===== config.mk =====
export PLATFORM = ihp-sg13g2
export DESIGN_NAME = display_scheduler_flat
export DESIGN_NICKNAME = d
export VERILOG_FILES = /design/src/rtl/clock_pkg.sv /design/src/rtl/display_scheduler_if.sv /design/src/rtl/bcd_to_seg.sv /design/src/rtl/display_scheduler.sv /design/src/flat_wrapper.sv
export SDC_FILE = /design/constraint.sdc
export NUM_CORES = 1
export LEC_CHECK = 0
export ABC_AREA = 0
export ABC_CLOCK_PERIOD_IN_PS = 1570
export BUFFER_PORTS_ARGS = -buffer_cell sg13g2_buf_2
export CORE_UTILIZATION = 51
export CTS_BUF_LIST = sg13g2_buf_8
export CTS_CLUSTER_SIZE = 5
export DETAILED_ROUTE_END_ITERATION = 10
export PLACE_DENSITY_LB_ADDON = 0.15
export SYNTH_ARGS = -nofsm -noshare
export SYNTH_HDL_FRONTEND = slang
export SYNTH_SLANG_ARGS = --single-unit

===== constraint.sdc =====
create_clock -name clk -period 1.57 [get_ports clk]
set_input_delay 0.0785 -clock clk [delete_from_list [all_inputs] [get_ports clk]]
set_output_delay 0.0785 -clock clk [all_outputs]
set_load 0.02 [all_outputs]

===== src/rtl/clock_pkg.sv =====
// Shared definitions for the clock board display path: segment patterns,
// service one-hot codes, scheduler state encoding and the arbitration helper.
package clock_pkg;

  localparam logic [6:0] SEG_0     = 7'h40;
  localparam logic [6:0] SEG_1     = 7'h79;
  localparam logic [6:0] SEG_2     = 7'h24;
  localparam logic [6:0] SEG_3     = 7'h30;
  localparam logic [6:0] SEG_4     = 7'h19;
  localparam logic [6:0] SEG_5     = 7'h12;
  localparam logic [6:0] SEG_6     = 7'h02;
  localparam logic [6:0] SEG_7     = 7'h78;
  localparam logic [6:0] SEG_8     = 7'h00;
  localparam logic [6:0] SEG_9     = 7'h10;
  localparam logic [6:0] SEG_BLANK = 7'h7F;
  localparam logic [6:0] SEG_ALL   = 7'h00;

  localparam logic [3:0] SERVICE1 = 4'b1000;
  localparam logic [3:0] SERVICE2 = 4'b0100;
  localparam logic [3:0] SERVICE3 = 4'b0010;
  localparam logic [3:0] SERVICE4 = 4'b0001;

  typedef logic [0:0] state_t;
  localparam state_t S_BLANK = 1'b0;
  localparam state_t S_DRIVE = 1'b1;

  // Strict priority: service 1 (bit 3) always wins, zero means idle source.
  function automatic logic [3:0] pickGrant(input logic [3:0] req);
    if (req[3])      return SERVICE1;
    else if (req[2]) return SERVICE2;
    else if (req[1]) return SERVICE3;
    else if (req[0]) return SERVICE4;
    else             return 4'b0000;
  endfunction

endpackage


===== src/rtl/display_scheduler_if.sv =====
// Bundle of requester inputs and display outputs shared by the scheduler
// and whatever drives it.
interface display_scheduler_if;

  logic [3:0]  req;
  logic [63:0] val;
  logic [15:0] blink;
  logic [15:0] idle_val;
  logic        alarm_on;
  logic [3:0]  anode;
  logic [6:0]  seg;
  logic [3:0]  grant;
  logic        frame_done;

  modport master (
    output req, val, blink, idle_val, alarm_on,
    input  anode, seg, grant, frame_done
  );

  modport slave (
    input  req, val, blink, idle_val, alarm_on,
    output anode, seg, grant, frame_done
  );

endinterface


===== src/rtl/bcd_to_seg.sv =====
// Combinational BCD nibble to active-low 7-segment pattern; codes above 9 blank.
module bcd_to_seg
  import clock_pkg::*;
(
  input  logic [3:0] bcd_i,
  output logic [6:0] seg_o
);

  // Table lookup with blank as the fallback for non-decimal codes.
  always_comb begin
    seg_o = SEG_BLANK;
    case (bcd_i)
      4'd0:    seg_o = SEG_0;
      4'd1:    seg_o = SEG_1;
      4'd2:    seg_o = SEG_2;
      4'd3:    seg_o = SEG_3;
      4'd4:    seg_o = SEG_4;
      4'd5:    seg_o = SEG_5;
      4'd6:    seg_o = SEG_6;
      4'd7:    seg_o = SEG_7;
      4'd8:    seg_o = SEG_8;
      4'd9:    seg_o = SEG_9;
      default: seg_o = SEG_BLANK;
    endcase
  end

endmodule


===== src/rtl/display_scheduler.sv =====
// Time-multiplexed scan controller for the 4-digit display: arbitrates the
// requesters once per frame, latches a frame buffer, scans digits with a
// blanking gap, and applies blink masks and the alarm flash override.
module display_scheduler
  import clock_pkg::*;
#(
  parameter int SCAN_DIV  = 4,
  parameter int BLANK_CYC = 1,
  parameter int BLINK_DIV = 2
) (
  input logic               clk,
  input logic               resetn,
  display_scheduler_if.slave bus
);

  localparam int CNT_MAX = (SCAN_DIV > BLANK_CYC) ? SCAN_DIV : BLANK_CYC;
  localparam int CNT_W   = (CNT_MAX > 1) ? $clog2(CNT_MAX) : 1;
  localparam int FCNT_W  = (BLINK_DIV > 1) ? $clog2(BLINK_DIV) : 1;

  localparam logic [CNT_W-1:0]  SCAN_LAST  = CNT_W'(SCAN_DIV - 1);
  localparam logic [CNT_W-1:0]  BLANK_LAST = CNT_W'(BLANK_CYC - 1);
  localparam logic [FCNT_W-1:0] FCNT_LAST  = FCNT_W'(BLINK_DIV - 1);

  state_t            state_q, state_d;
  logic [1:0]        dig_q, dig_d;
  logic [CNT_W-1:0]  cnt_q, cnt_d;
  logic [FCNT_W-1:0] fcnt_q, fcnt_d;
  logic              blinkPhase_q, blinkPhase_d;
  logic [15:0]       frameVal_q, frameVal_d;
  logic [3:0]        frameBlink_q, frameBlink_d;
  logic [3:0]        grant_q, grant_d;
  logic              frameDone_q;
  logic [3:0]        anode_q, anode_d;
  logic [6:0]        seg_q, seg_d;

  logic              boundary;
  logic [3:0]        grantNext;
  logic [3:0]        curNibble;
  logic              curBlink;
  logic [6:0]        decSeg;

  assign boundary  = (state_q == S_DRIVE) && (cnt_q == SCAN_LAST) && (dig_q == 2'd3);
  assign grantNext = pickGrant(bus.req);
  assign curNibble = frameVal_q[{dig_q, 2'b00} +: 4];
  assign curBlink  = frameBlink_q[dig_q];

  bcd_to_seg u_bcdToSeg (
    .bcd_i (curNibble),
    .seg_o (decSeg)
  );

  // Scan sequencer: blank gap, then drive the current digit, then advance.
  always_comb begin
    state_d = state_q;
    dig_d   = dig_q;
    cnt_d   = cnt_q;
    if (state_q == S_BLANK) begin
      if (cnt_q == BLANK_LAST) begin
        state_d = S_DRIVE;
        cnt_d   = '0;
      end else begin
        cnt_d = cnt_q + 1'b1;
      end
    end else begin
      if (cnt_q == SCAN_LAST) begin
        state_d = S_BLANK;
        cnt_d   = '0;
        dig_d   = dig_q + 2'd1;
      end else begin
        cnt_d = cnt_q + 1'b1;
      end
    end
  end

  // Frame boundary work: arbitrate, latch the winner's data, advance blink timing.
  always_comb begin
    grant_d      = grant_q;
    frameVal_d   = frameVal_q;
    frameBlink_d = frameBlink_q;
    fcnt_d       = fcnt_q;
    blinkPhase_d = blinkPhase_q;
    if (boundary) begin
      grant_d      = grantNext;
      frameVal_d   = bus.idle_val;
      frameBlink_d = 4'b0000;
      for (int i = 0; i < 4; i++) begin
        if (grantNext[i]) begin
          frameVal_d   = bus.val[16*i +: 16];
          frameBlink_d = bus.blink[4*i +: 4];
        end
      end
      if (fcnt_q == FCNT_LAST) begin
        fcnt_d       = '0;
        blinkPhase_d = ~blinkPhase_q;
      end else begin
        fcnt_d = fcnt_q + 1'b1;
      end
    end
  end

  // Output pattern for the coming cycle: alarm beats blink beats decoded digit.
  always_comb begin
    anode_d = 4'b1111;
    seg_d   = SEG_BLANK;
    if (state_q == S_DRIVE) begin
      anode_d = ~(4'b0001 << dig_q);
      if (bus.alarm_on) begin
        seg_d = SEG_ALL;
      end else if (curBlink && blinkPhase_q) begin
        seg_d = SEG_BLANK;
      end else begin
        seg_d = decSeg;
      end
    end
  end

  // State and registered outputs; reset blanks the display immediately.
  always_ff @(posedge clk or negedge resetn) begin
    if (!resetn) begin
      state_q      <= S_BLANK;
      dig_q        <= 2'd0;
      cnt_q        <= '0;
      fcnt_q       <= '0;
      blinkPhase_q <= 1'b0;
      frameVal_q   <= 16'h0000;
      frameBlink_q <= 4'b0000;
      grant_q      <= 4'b0000;
      frameDone_q  <= 1'b0;
      anode_q      <= 4'b1111;
      seg_q        <= SEG_BLANK;
    end else begin
      state_q      <= state_d;
      dig_q        <= dig_d;
      cnt_q        <= cnt_d;
      fcnt_q       <= fcnt_d;
      blinkPhase_q <= blinkPhase_d;
      frameVal_q   <= frameVal_d;
      frameBlink_q <= frameBlink_d;
      grant_q      <= grant_d;
      frameDone_q  <= boundary;
      anode_q      <= anode_d;
      seg_q        <= seg_d;
    end
  end

  assign bus.anode      = anode_q;
  assign bus.seg        = seg_q;
  assign bus.grant      = grant_q;
  assign bus.frame_done = frameDone_q;

endmodule


===== src/flat_wrapper.sv =====
// flat-port wrapper written by rule: the top's interface ports become plain ports
module display_scheduler_flat import clock_pkg::*;
#(
  parameter int SCAN_DIV  = 4,
  parameter int BLANK_CYC = 1,
  parameter int BLINK_DIV = 2
)
  (clk, resetn, bus_req, bus_val, bus_blink, bus_idle_val, bus_alarm_on, bus_anode, bus_seg, bus_grant, bus_frame_done);
  display_scheduler_if bus_i ();
  input logic clk;
  input logic resetn;
  input wire logic [$bits(bus_i.req)-1:0] bus_req;
  input wire logic [$bits(bus_i.val)-1:0] bus_val;
  input wire logic [$bits(bus_i.blink)-1:0] bus_blink;
  input wire logic [$bits(bus_i.idle_val)-1:0] bus_idle_val;
  input wire logic [$bits(bus_i.alarm_on)-1:0] bus_alarm_on;
  output wire logic [$bits(bus_i.anode)-1:0] bus_anode;
  output wire logic [$bits(bus_i.seg)-1:0] bus_seg;
  output wire logic [$bits(bus_i.grant)-1:0] bus_grant;
  output wire logic [$bits(bus_i.frame_done)-1:0] bus_frame_done;
  assign bus_i.req = bus_req;
  assign bus_i.val = bus_val;
  assign bus_i.blink = bus_blink;
  assign bus_i.idle_val = bus_idle_val;
  assign bus_i.alarm_on = bus_alarm_on;
  assign bus_anode = bus_i.anode;
  assign bus_seg = bus_i.seg;
  assign bus_grant = bus_i.grant;
  assign bus_frame_done = bus_i.frame_done;
  display_scheduler #(.SCAN_DIV(SCAN_DIV), .BLANK_CYC(BLANK_CYC), .BLINK_DIV(BLINK_DIV)) u_core (.clk(clk), .resetn(resetn), .bus(bus_i));
endmodule

==> Word level (Yosys, flattened, before mapping) <==
Memory sizes are Yosys's and may differ from the RTL's.
Cells that the tools add are included.
W data, S select, Z words.
{ "totals": {"word_cells": 53, "regBits": 43, "mem_count": 1, "romBits": 112} }
{ "op_classes": {"n_shift": 2, "n_eq_ne": 2, "order_cmp": 1, "bitwise": 2, "addsub": 3, "n_mux": 25, "n_reduce_logical": 6} }
{ "mem_list": {"columns": ["memory", "words", "width", "rd", "rd_ports_with_merged_regs", "write_ports", "line_no", "rtl"], "rows": [
  ["(no name shown)", 16, 7, 1, 0, 0, "bcd_to_seg.sv:12", "case (bcd_i)"]
]} }
{ "op_table": {"columns": ["op", "n"], "rows": [
  ["$mux W16", 4],
  ["$mux W4", 8],
  ["$mux W7", 3],
  ["$shiftx A16 B5 Y4", 1],
  ["$mux W1", 6],
  ["$mux W2", 3],
  ["$add A2 B1 Y2 const B", 2],
  ["$eq A2 B2 Y1 const B", 2],
  ["$not A4 Y4", 1],
  ["$reduce_and A2 Y1", 2],
  ["$shl A1 B2 Y4 const A", 1],
  ["$logic_and A1 B1 Y1", 3],
  ["$lt A2 B3 Y1 const B", 1],
  ["$bmux W1 S2", 1],
  ["$logic_not A2 Y1", 1],
  ["$add A1 B1 Y1 const B", 1],
  ["$not A1 Y1", 1]
]} }

==> Longest topological paths before layout <==
Gate-level depths: netlist of the first run.
{ "logic_depth": {"ltp_word": 8, "mapped_depth": 7} }

==> By module <==
Synthesis of the first run repeated with hierarchy kept, for this count alone.
{ "unflattened": {"hier_cells": 312, "hier_area_um2": 4856.8} }
{ "modules_own_cells": {"columns": ["mod", "n_inst", "area_each_um2", "cells_per_inst"], "rows": [
  ["display_scheduler", 1, 4586.6, 286],
  ["bcd_to_seg", 1, 270.3, 26]
]} }

==> Worst setup path after synthesis of the first run <==
OpenSTA, ideal clock, no wires.
{ "synth_path": {"kind": "register -> register", "from": "register u_core.dig_q[1]", "to": "register u_core.seg_q[3], in the netlist u_core.bus.seg[3]", "synth_period_minus_slack_ns": 1.086, "n_path_buf": 2, "setup_slack_ns": 0.484, "setup_ns": 0.124, "stages_incl_launch_ff": 8, "arrival_ns": 0.961, "cell_sequence": "dfrbpq_1 -> buf_16 -> mux4_1 -> buf_4 -> and2_1 -> o21ai_1 -> nand4_1 -> a21oi_1"} }
{ "synth_via": {"elab_chain_len": 6, "word_cells_on_any_way": 8, "classes_between": "1 x shift; 5 x mux; 1 x reduce/logical; 1 x memory"} }
{ "synth_lines": {"columns": ["item", "line_no", "rtl"], "rows": [
  ["start, declared", "display_scheduler.sv:25", "logic [1:0] dig_q, dig_d;"],
  ["start signal, assigned", "display_scheduler.sv:133", "dig_q <= dig_d;"],
  ["branches (longest 3 deep; another with $mem_v2 Z16 W7)", null, null],
  ["$mux W7 *", "display_scheduler.sv:109", "end else if (curBlink && blinkPhase_q) begin"],
  ["$mux W7 *", "display_scheduler.sv:107", "if (bus.alarm_on) begin"],
  ["$mux W7 *", "display_scheduler.sv:105", "if (state_q == S_DRIVE) begin"],
  ["end signal, assigned", "display_scheduler.sv:142", "seg_q <= seg_d;"],
  ["end, declared", "display_scheduler.sv:34", "logic [6:0] seg_q, seg_d;"]
]} }
Every way passes the cells marked *. The select of a mux whose other input is x is not followed.
A chain may end at the register's enable or synchronous reset.

==> Worst setup path after layout of the first run <==
{ "layout_path": {"from": "register u_core.dig_q[1]", "to": "register u_core.seg_q[0], in the netlist u_core.bus.seg[0]"} }
The elaborated chain is that of the path after synthesis.

==> key figures, run 1 <==
Outcome
  • Outcome: completed

Global route
  • Tot GR Track Use: 0.0790
  • Initial antenna violation count: 0
  • Global-route wire length before repair: 15600 um
  • Largest net degree at the start of global routing: 9
  • GRT overflow: 0
  • Vias in the first global route: 2592

Critical path
  • Cells along the critical path: buf_1 > mux4_1 > nor2b_1 > a22oi_1 > a21oi_1 > nor2_1
  • Startpoint types: register
  • Crit path max-delay family: multiplexers
  • CP max stage cell: mux4_1
  • CP max FO: 8
  • CP bufs+invs: 1
  • CP required: 1.61 ns
  • Crit Path Class: register to register
  • Max stage delay on crit path: 0.35 ns
  • Worst endpoint data arrival time: 1.31 ns
  • Critical Path End Type: register
  • R2r endpoint: u_core.bus.seg[0]$_DFF_PN1_
  • Slack of the worst reg-to-reg path: 0.30 ns
  • R2R cell count: 6
  • Critical R2R Launch: u_core.dig_q[1]$_DFFE_PN0P_

Clock tree
  • CTS tree: done
  • Clock Latency Late Sink: 0.17 ns
  • Cts hold-fix bufs: 0
  • Clock transition at path regs: 0.03 ns
  • H-tree lvl count: 3
  • CTS Buf Count: 9
  • Post-CTS sizing: 0
  • Max Buffers Root-to-Sink: 2
  • Num Clock Sinks: 43
  • Clock root buffer: buf_8
  • Post-CTS Setup Bufs: 0

Detailed routing
  • Drt total wl: 10100 um
  • Metal4 wire len: 323 um
  • DR vias: 2455
  • Post-route DRC violation count: 0
  • Routed Antenna Nets: 0
  • Metal3 wire length: 4810 um
  • DR WL/cell: 22.1 um
  • Max Used Layer: Metal4
  • Metal2 wire length: 4970 um
  • Initial DRC Count: 66
  • Initial DRT Pass Iterations: 4
  • Via density: 5.37

Job
  • # Max-Cap Violations: 0

Layout
  • P&R area growth vs syn: 27.5%
  • ANT cells: 0
  • Proportion of layout cells with a drive suffix above 1: 0.280
  • Layout Nets: 557
  • Non-filler cells, final: 457
  • Fillers: 474

Logic synthesis
  • Top-count cell post-synth: o21ai_1
  • Top post-synthesis cells by count: 60 x o21ai_1, 43 x dfrbpq_1, 41 x nand2_1
  • Syn_nets: 414
  • Synth unique cells: 25
  • Synth area leaders: dfrbpq_1 44%, o21ai_1 11%, mux2_1 8.3%, nand2_1 6.2%, a21oi_1 4.7%
  • Yosys top cell area share: 0.436
  • Synthesized area: 4830 um^2
  • Average cell area after synthesis: 15.5 um^2
  • Post-Synthesis Cells: 311
  • Sequential share of the synthesized area: 0.436
  • Synth warn: 1
  • Synth Register Bits: 43
  • Top FF cell, synth: dfrbpq_1
  • Yosys top cell by area: dfrbpq_1

Timing
  • Worst slew margin: 0.832
  • Max-fanout violation count: 0
  • Max-slew violations: 0
  • Tcrit/Tclk final: 0.808
  • RSZ-0062 raised after global routing: no
  • Clk_skew: 0.00149 ns
  • Final Hold Violating Endpoints: 0
  • Setup violators final: 0
  • Final Critical Period: 1.27 ns
  • Worst-margin pin slew: 0.421 ns
  • Fmax: 789 MHz
  • Setup TNS: 0 ns

Place
  • Buffers on Ports: 118
  • Inst Count DP: 443
  • GPL Wtd Cong: 0.593
  • Hpwl dp: 8730 um

Floorplan
  • Num rows: 25
  • TAP cells: 0
  • Initial core utilization: 0.527
  • IO Count: 119
  • Die footprint: 17500 um^2
  • Die width: 132 um
  • Core region area: 9160 um^2
  • Die Span Y: 132 um

Pwr
  • Max IR drop VDD: 3.29 mV
  • PD cells: 421 nW/um^2
  • Lkg Pwr: 227 nW

Worst hold path
  • Hold path start: bus_alarm_on
  • Hold Crit Class: input pin to register
  • WHS Endpoint: u_core.bus.seg[6]$_DFF_PN1_
  • Worst Hold Path Cells: 3
[state kept, by name, summed over array words and instances (netlist names)]
register and flops:
u_core.blinkPhase_q 1, u_core.bus.anode 4, u_core.bus.frame_done 1, u_core.bus.grant 4, u_core.bus.seg 7, u_core.cnt_q 2, u_core.dig_q 2, u_core.fcnt_q 1
u_core.frameBlink_q 4, u_core.frameVal_q 16, u_core.state_q 1
[per-stage QoR]
step           setup slack, ns  instance area [um^2]   util  power (mW)  hold slack (ns)
5_1_grt                  0.208                  6160  0.672        2.69            0.122
3_5_place_dp             0.307                  5920  0.646        1.91            0.275
4_1_cts                  0.293                  6160  0.672        2.61            0.109
2_1_floorplan            0.484                  4830      -        1.76            0.173
6_report                 0.302                  6160  0.672        2.59            0.116
3_3_place_gp             0.364                  5910  0.645        1.91            0.269
[final cells by class]
type	count	area [um^2]	share of cell area
Multi-Input combinational cell	227	2380	0.386
Timing Repair Buffer	154	1330	0.216
Clock inverter	5	27.2	0.00442
Clock buffer	9	212	0.0345
Inverter	19	103	0.0168
Sequential cell	43	2110	0.342
[worst min-delay path: stages]
cell and delay [ns]:
buf_2 0.08, a21oi_1 0.05, nor2_1 0.03
[report_power, final]
| part | internal (mW) | total, mW | switching (mW) |
|---|---|---|---|
| Sequential | 1.52 | 1.55 | 0.0219 |
| Clock | 0.430 | 0.689 | 0.259 |
| Combinational | 0.185 | 0.356 | 0.170 |
[logic make-up (layout without fill, tap and decap cells)]
family                 after synthesis  after routing  share of synthesized area
buffers and inverters               41            187                     0.0721
flip-flops                          43             43                      0.436
AND/OR/NAND/NOR                     98             98                      0.167
multiplexers                        27             27                      0.122
AO/OA/AOI/OAI                       96             96                      0.185
XOR/XNOR                             6              6                     0.0180
[per-layer routing]
| layer | global-route usage | up-vias |
|---|---|---|
| Metal5 | 0 | - |
| Metal4 | 0 | 0 |
| Metal3 | 0.136 | 37 |
| Metal2 | 0.185 | 1030 |
| Metal1 | - | 1388 |
[worst max path at each step]
stage	endpoint	depth (start not counted)	from	slack [ns]
6_report	u_core.bus.seg[0]$_DFF_PN1_	6	u_core.dig_q[1]$_DFFE_PN0P_	0.30
5_1_grt	u_core.bus.seg[0]$_DFF_PN1_	6	u_core.dig_q[1]$_DFFE_PN0P_	0.21
4_1_cts	u_core.bus.seg[0]$_DFF_PN1_	6	u_core.dig_q[1]$_DFFE_PN0P_	0.29
3_5_place_dp	u_core.bus.seg[0]$_DFF_PN1_	6	u_core.dig_q[1]$_DFFE_PN0P_	0.31
3_3_place_gp	u_core.bus.seg[0]$_DFF_PN1_	6	u_core.dig_q[1]$_DFFE_PN0P_	0.36
2_1_floorplan	u_core.bus.seg[3]$_DFF_PN1_	7	u_core.dig_q[1]$_DFFE_PN0P_	0.48
[cell usage in the layout, fill, tap and decap left out, types with 19 or more instances in the layout]
cell	Yosys	layout
a21oi_1	25	25
and2_1	19	19
buf_1	12	35
buf_2	5	119
dfrbpq_1	43	43
inv_1	19	24
mux2_1	22	22
nand2_1	41	41
nand2b_1	20	20
o21ai_1	60	60
(Power assumes the default switching activity.)
==> run 2, diff against run 1 <==
--- a/config.mk
+++ b/config.mk
@@ -6,7 +6,7 @@
 export NUM_CORES = 1
 export LEC_CHECK = 0
 export ABC_AREA = 0
-export ABC_CLOCK_PERIOD_IN_PS = 1570
+export ABC_CLOCK_PERIOD_IN_PS = 1300
 export BUFFER_PORTS_ARGS = -buffer_cell sg13g2_buf_2
 export CORE_UTILIZATION = 51
 export CTS_BUF_LIST = sg13g2_buf_8
==> constraint.sdc (replaced) <==
create_clock -name clk -period 1.3 [get_ports clk]
set_input_delay 0.065 -clock clk [delete_from_list [all_inputs] [get_ports clk]]
set_output_delay 0.065 -clock clk [all_outputs]
set_load 0.02 [all_outputs]
==> key figures, run 2 (synthesized netlist as in run 1, its figures left out) <==
Critical path
  • Crit Path Class: register to register (unchanged)
  • Startpoint types: register (unchanged)
  • R2R cell count: 6 (unchanged)
  • Worst Setup EP: u_core.bus.seg[3]$_DFF_PN1_ (was u_core.bus.seg[0]$_DFF_PN1_)
  • Worst endpoint data arrival time: 1.26 ns (was 1.31 ns)
  • Critical R2R Launch: u_core.dig_q[1]$_DFFE_PN0P_ (unchanged)
  • Critical Path End Type: register (unchanged)
  • R2r endpoint: u_core.bus.seg[3]$_DFF_PN1_ (was u_core.bus.seg[0]$_DFF_PN1_)
  • Slack of the worst reg-to-reg path: 0.09 ns (was 0.30 ns)
  • CP required: 1.34 ns (was 1.61 ns)
  • CP max FO: 7 (was 8)
  • Crit. Startpoint: u_core.dig_q[1]$_DFFE_PN0P_ (unchanged)

Pwr
  • Total power draw: 3.14 mW (was 2.59 mW)
  • Max IR drop VDD: 5.38 mV (was 3.29 mV)
  • Internal power: 2.59 mW (was 2.14 mW)
  • Net Sw Frac: 0.177 (was 0.174)
  • Clock power frac: 0.266 (about the same)
  • Net switching power: 555 uW (was 452 uW)
  • Lkg Pwr: 227 nW (about the same)
  • Flop pwr share: 0.595 (was 0.597)
  • Comb power frac: 0.139 (was 0.137)
  • PD cells: 509 nW/um^2 (was 421 nW/um^2)

Place
  • Pre-CTS setup slack: 0.0707 ns (was 0.307 ns)
  • Inst Count DP: 442 (was 443)
  • Buffers on Ports: 118 (unchanged)
  • Hpwl dp: 9020 um (was 8730 um)
  • GPL Wtd Cong: 0.594 (was 0.593)

Worst hold path
  • Hold Crit Class: input pin to register (unchanged)

Detailed routing
  • Routed Antenna Nets: 0 (unchanged)
  • Post-route DRC violation count: 0 (unchanged)
  • Via density: 5.47 (was 5.37)
  • DR vias: 2506 (was 2455)
  • Initial DRT Pass Iterations: 4 (unchanged)
  • Drt total wl: 10600 um (was 10100 um)
  • DR WL/cell: 23.1 um (was 22.1 um)
  • Initial DRC Count: 130 (was 66)

Timing
  • Setup TNS: 0 ns (unchanged)
  • Final Critical Period: 1.21 ns (was 1.27 ns)
  • Worst-margin pin slew: 0.226 ns (was 0.421 ns)
  • Tcrit/Tclk final: 0.932 (was 0.808)
  • Max-fanout violation count: 0 (unchanged)
  • Fmax: 825 MHz (was 789 MHz)
  • Final Hold Violating Endpoints: 0 (unchanged)
  • Hold slack: 0.102 ns (was 0.116 ns)
  • Worst slew margin: 0.910 (was 0.832)
  • Final worst setup slack: 0.0883 ns (was 0.302 ns)
  • Max-slew violations: 0 (unchanged)
  • Clk_skew: 0.00353 ns (was 0.00149 ns)
  • RSZ-0062 raised after global routing: no (unchanged)
  • Setup violators final: 0 (unchanged)

Floorplan
  • Die footprint: 17500 um^2 (unchanged)
  • Num rows: 25 (unchanged)
  • IO Count: 119 (unchanged)
  • Die width: 132 um (unchanged)
  • Die Span Y: 132 um (unchanged)
  • TAP cells: 0 (unchanged)
  • Initial core utilization: 0.527 (unchanged)
  • Core region area: 9160 um^2 (unchanged)

Clock tree
  • H-tree lvl count: 3 (unchanged)
  • Num Clock Sinks: 43 (unchanged)
  • Cts hold-fix bufs: 0 (unchanged)
  • Clock Latency Late Sink: 0.17 ns (about the same)
  • Clock root buffer: buf_8 (unchanged)
  • CTS Buf Count: 9 (unchanged)
  • Clock transition at path regs: 0.03 ns (about the same)
  • Max Buffers Root-to-Sink: 2 (unchanged)
  • CTS tree: done (unchanged)

Job
  • # Max-Cap Violations: 0 (unchanged)

Layout
  • Commonest cells after routing, fill and taps aside: 120 x buf_2, 60 x o21ai_1, 42 x dfrbpq_1, 41 x nand2_1, 34 x buf_1 (was 119 x buf_2, 60 x o21ai_1, 43 x dfrbpq_1, 41 x nand2_1, 35 x buf_1)
  • Proportion of layout cells with a drive suffix above 1: 0.286 (was 0.280)
  • Non-filler cells, final: 458 (was 457)
  • Largest register FFs: 16 (unchanged)
  • Commonest non-fill, non-tap cell in the layout: buf_2 (unchanged)
  • ANT cells: 0 (unchanged)
  • P&R area growth vs syn: 27.9% (was 27.5%)
  • Layout Nets: 558 (was 557)
  • Reg with most FFs: u_core.frameVal_q (unchanged)

Global route
  • Tot GR Track Use: 0.0852 (was 0.0790)
  • GRT overflow: 0 (unchanged)
  • Initial antenna violation count: 0 (unchanged)
  • Largest net degree at the start of global routing: 9 (unchanged)
  • Vias in the first global route: 2748 (was 2592)
  • Global-route wire length before repair: 16700 um (was 15600 um)

Outcome
  • Outcome: completed (unchanged)
run 2: repair_timing:
action | CTS | global route
resized for setup | 0 | 2
setup buffers | 0 | 2
endpoints found under the setup margin | 0 | 4
hold endpoints to repair | 0 | 0
run 2: metal layers:
metal	global-route usage	part of all wire	vias up	routed length, um
Metal1	-	-	1399	-
Metal2	0.213	0.54	1072	5660
Metal3	0.137	0.45	35	4790
Metal4	0	0.011	0	112
Metal5	0	0	-	0
run 2: how the worst min path moves through the flow:
stage	startpoint	endpoint	cells past startpoint
floorplan	resetn	u_core.blinkPhase_q$_DFFE_PN0P_	0
global placement	u_core.cnt_q[0]$_DFF_PN0_	u_core.cnt_q[0]$_DFF_PN0_	1
detailed placement	bus_alarm_on	u_core.bus.seg[6]$_DFF_PN1_	3
CTS	bus_alarm_on	u_core.bus.seg[1]$_DFF_PN1_	3
global route	bus_alarm_on	u_core.bus.seg[0]$_DFF_PN1_	3
finish	bus_alarm_on	u_core.bus.seg[6]$_DFF_PN1_	3
run 2: stage by stage:
step	util	cell area, um^2
3_5_place_dp	0.646	5920
2_1_floorplan	-	4830
4_1_cts	0.672	6160
6_report	0.674	6180
5_1_grt	0.674	6180
3_3_place_gp	0.646	5920
run 2: final cells by class:
| type | count | area [um^2] |
|---|---|---|
| fillers | 473 | 2980 |
| multi-input cells | 227 | 2380 |
| flip-flops and latches | 43 | 2110 |
| repair buffers | 155 | 1350 |
| clock buffers | 9 | 212 |
| inverters | 19 | 103 |
| clock inverters | 5 | 27.2 |
run 2: critical path, stage by stage, from the launching register on:
cell and delay [ns]:
dfrbpq_1 0.28, mux4_1 0.32, buf_1 0.10, and2_1 0.09
o21ai_1 0.09, nand4_1 0.12, a21oi_1 0.09
run 2: power by group through the flow:
stage	combinational, mW	sequential (mW)	clock [mW]
after CTS	0.435	1.87	0.853
after global routing	0.485	1.87	0.915
after global placement	0.421	1.88	0
final	0.437	1.87	0.835
after floorplan	0.250	1.87	0
after detailed placement	0.434	1.88	0
==> run 3, diff against run 2 <==
==> constraint.sdc (replaced) <==
create_clock -name clk -period 1.3 [get_ports clk]
set_input_delay 0.26 -clock clk [delete_from_list [all_inputs] [get_ports clk]]
set_output_delay 0.26 -clock clk [all_outputs]
set_load 0.02 [all_outputs]
==> key figures, run 3 (synthesized netlist as in run 1, its figures left out) <==
Detailed routing
  • Initial DRT Pass Iterations: 4 (unchanged)
  • Initial DRC Count: 125 (was 130)
  • DR vias: 2433 (was 2506)
  • DR WL/cell: 22.4 um (was 23.1 um)
  • Via density: 5.28 (was 5.47)
  • Drt total wl: 10300 um (was 10600 um)
  • Post-route DRC violation count: 0 (unchanged)
  • Routed Antenna Nets: 0 (unchanged)

Pwr
  • Internal power: 2.59 mW (about the same)
  • Max IR drop VDD: 7.13 mV (was 5.38 mV)
  • Flop pwr share: 0.592 (was 0.595)
  • Clock power frac: 0.268 (was 0.266)
  • Comb power frac: 0.140 (was 0.139)
  • Net switching power: 563 uW (was 555 uW)
  • Lkg Pwr: 223 nW (was 227 nW)
  • Net Sw Frac: 0.178 (was 0.177)
  • PD cells: 507 nW/um^2 (was 509 nW/um^2)

Critical path
  • Crit path max-delay family: multiplexers (unchanged)
  • CP max FO: 8 (was 7)
  • Startpoint types: register (unchanged)
  • Cells along the critical path: mux4_1 > buf_1 > nand2_1 > nand2_1 > o21ai_1 > and2_1 (was mux4_1 > buf_1 > and2_1 > o21ai_1 > nand4_1 > a21oi_1)
  • CP bufs+invs: 1 (unchanged)
  • CP max stage cell: mux4_1 (unchanged)
  • Crit. path cell count: 6 (unchanged)
  • CP required: 1.35 ns (was 1.34 ns)
  • R2R cell count: 6 (unchanged)
  • R2r endpoint: u_core.bus.seg[4]$_DFF_PN1_ (was u_core.bus.seg[3]$_DFF_PN1_)
  • Critical Path End Type: register (unchanged)
  • Max stage delay on crit path: 0.29 ns (was 0.32 ns)
  • Worst endpoint data arrival time: 1.20 ns (was 1.26 ns)
  • CP dominant cell by count: nand2_1
  • Slack of the worst reg-to-reg path: 0.16 ns (was 0.09 ns)
  • Crit Path Class: register to register (unchanged)
  • Critical R2R Launch: u_core.dig_q[1]$_DFFE_PN0P_ (unchanged)

Layout
  • ANT cells: 0 (unchanged)
  • Non-filler cells, final: 461 (was 458)
  • Proportion of layout cells with a drive suffix above 1: 0.299 (was 0.286)
  • Commonest cells after routing, fill and taps aside: 125 x buf_2, 60 x o21ai_1, 41 x nand2_1, 41 x dfrbpq_1, 31 x buf_1 (was 120 x buf_2, 60 x o21ai_1, 42 x dfrbpq_1, 41 x nand2_1, 34 x buf_1)
  • Reg with most FFs: u_core.frameVal_q (unchanged)
  • P&R area growth vs syn: 28.9% (was 27.9%)
  • Core Util, Final: 0.680 (was 0.674)
  • Layout Nets: 561 (was 558)
  • Commonest non-fill, non-tap cell in the layout: buf_2 (unchanged)
  • Largest register FFs: 16 (unchanged)

Timing
  • Max-fanout violation count: 0 (unchanged)
  • Final Critical Period: 1.14 ns (was 1.21 ns)
  • Clk_skew: 0.00353 ns (about the same)
  • Worst-margin pin slew: 0.235 ns (was 0.226 ns)
  • Fmax: 873 MHz (was 825 MHz)
  • Worst slew margin: 0.906 (was 0.910)
  • Tcrit/Tclk final: 0.881 (was 0.932)
  • Max-slew violations: 0 (unchanged)
  • Final Hold Violating Endpoints: 0 (unchanged)
  • Setup TNS: 0 ns (unchanged)
  • Setup violators final: 0 (unchanged)
  • RSZ-0062 raised after global routing: no (unchanged)

Global route
  • Initial antenna violation count: 0 (unchanged)
  • Tot GR Track Use: 0.0815 (was 0.0852)
  • Vias in the first global route: 2623 (was 2748)
  • Global-route wire length before repair: 16000 um (was 16700 um)
  • GRT overflow: 0 (unchanged)
  • Largest net degree at the start of global routing: 9 (unchanged)

Floorplan
  • Die width: 132 um (unchanged)
  • Die Span Y: 132 um (unchanged)
  • IO Count: 119 (unchanged)
  • Initial core utilization: 0.527 (unchanged)
  • Die footprint: 17500 um^2 (unchanged)
  • Num rows: 25 (unchanged)
  • TAP cells: 0 (unchanged)
  • Core region area: 9160 um^2 (unchanged)

Clock tree
  • Max Buffers Root-to-Sink: 2 (unchanged)
  • Cts hold-fix bufs: 0 (unchanged)
  • CTS Buf Count: 9 (unchanged)
  • Clock Latency Late Sink: 0.17 ns (about the same)
  • Num Clock Sinks: 43 (unchanged)
  • CTS tree: done (unchanged)
  • Clock root buffer: buf_8 (unchanged)
  • H-tree lvl count: 3 (unchanged)
  • Clock transition at path regs: 0.03 ns (about the same)

Job
  • # Max-Cap Violations: 0 (unchanged)

Worst hold path
  • Hold path start: u_core.fcnt_q$_DFFE_PN0P_ (was bus_alarm_on)
  • WHS Endpoint: u_core.fcnt_q$_DFFE_PN0P_ (was u_core.bus.seg[6]$_DFF_PN1_)
  • Worst Hold Path Cells: 1 (was 3)
  • Hold Crit Class: register to register (was input pin to register)

Place
  • Buffers on Ports: 118 (unchanged)
  • Inst Count DP: 446 (was 442)
  • GPL Wtd Cong: 0.586 (was 0.594)
  • Hpwl dp: 8850 um (was 9020 um)

Outcome
  • Outcome: completed (unchanged)
==> run 3: through the flow <==
step	instance area (um^2)	power, mW	setup slack (ns)	hold slack (ns)
2_1_floorplan	4830	2.12	0.208	0.257
3_3_place_gp	5980	2.31	0.120	0.268
3_5_place_dp	5980	2.32	0.0799	0.278
4_1_cts	6220	3.17	0.0603	0.282
5_1_grt	6230	3.28	0.0658	0.292
6_report	6230	3.16	0.155	0.279
==> run 3: power by group through the flow <==
stage	registers (mW)	logic (mW)	clock network, mW
detailed placement	1.88	0.439	0
finish	1.87	0.441	0.845
global placement	1.88	0.428	0
global route	1.88	0.487	0.919
floorplan	1.87	0.250	0
CTS	1.87	0.441	0.864
==> run 3: how the worst max path moves through the flow <==
stage,start,end,slack [ns]
after global routing,u_core.dig_q[1]$_DFFE_PN0P_,u_core.bus.seg[4]$_DFF_PN1_,0.07
after CTS,u_core.dig_q[1]$_DFFE_PN0P_,u_core.bus.seg[4]$_DFF_PN1_,0.06
after global placement,bus_req[0],u_core.frameVal_q[13]$_DFFE_PN0P_,0.12
after detailed placement,u_core.dig_q[0]$_DFFE_PN0P_,u_core.bus.seg[3]$_DFF_PN1_,0.08
after floorplan,bus_req[0],u_core.frameVal_q[5]$_DFFE_PN0P_,0.21
final,u_core.dig_q[1]$_DFFE_PN0P_,u_core.bus.seg[4]$_DFF_PN1_,0.16
==> run 3: timing repair <==
item / 4_1_cts / 5_1_grt
gates resized for setup: 0 / 2
endpoints found under the setup margin: 0 / 5
hold endpoints to repair: 0 / 0
setup buffers: 0 / 1
==> run 3: final cells by class <==
class                      instances  area (um^2)
clock buffer                       9          212
clock inverter                     5         27.2
fill                             484         2940
inverter                          19          103
multi-input combinational        227         2380
sequential                        43         2110
timing repair buffer             158         1400
==> run 3: routing by layer <==
metal   routed length (um)  up-vias  track usage
Metal2                5280     1010        0.190
Metal3                4890       25        0.142
Metal5                   0        -            0
Metal1                   -     1398            -
Metal4                 159        0            0
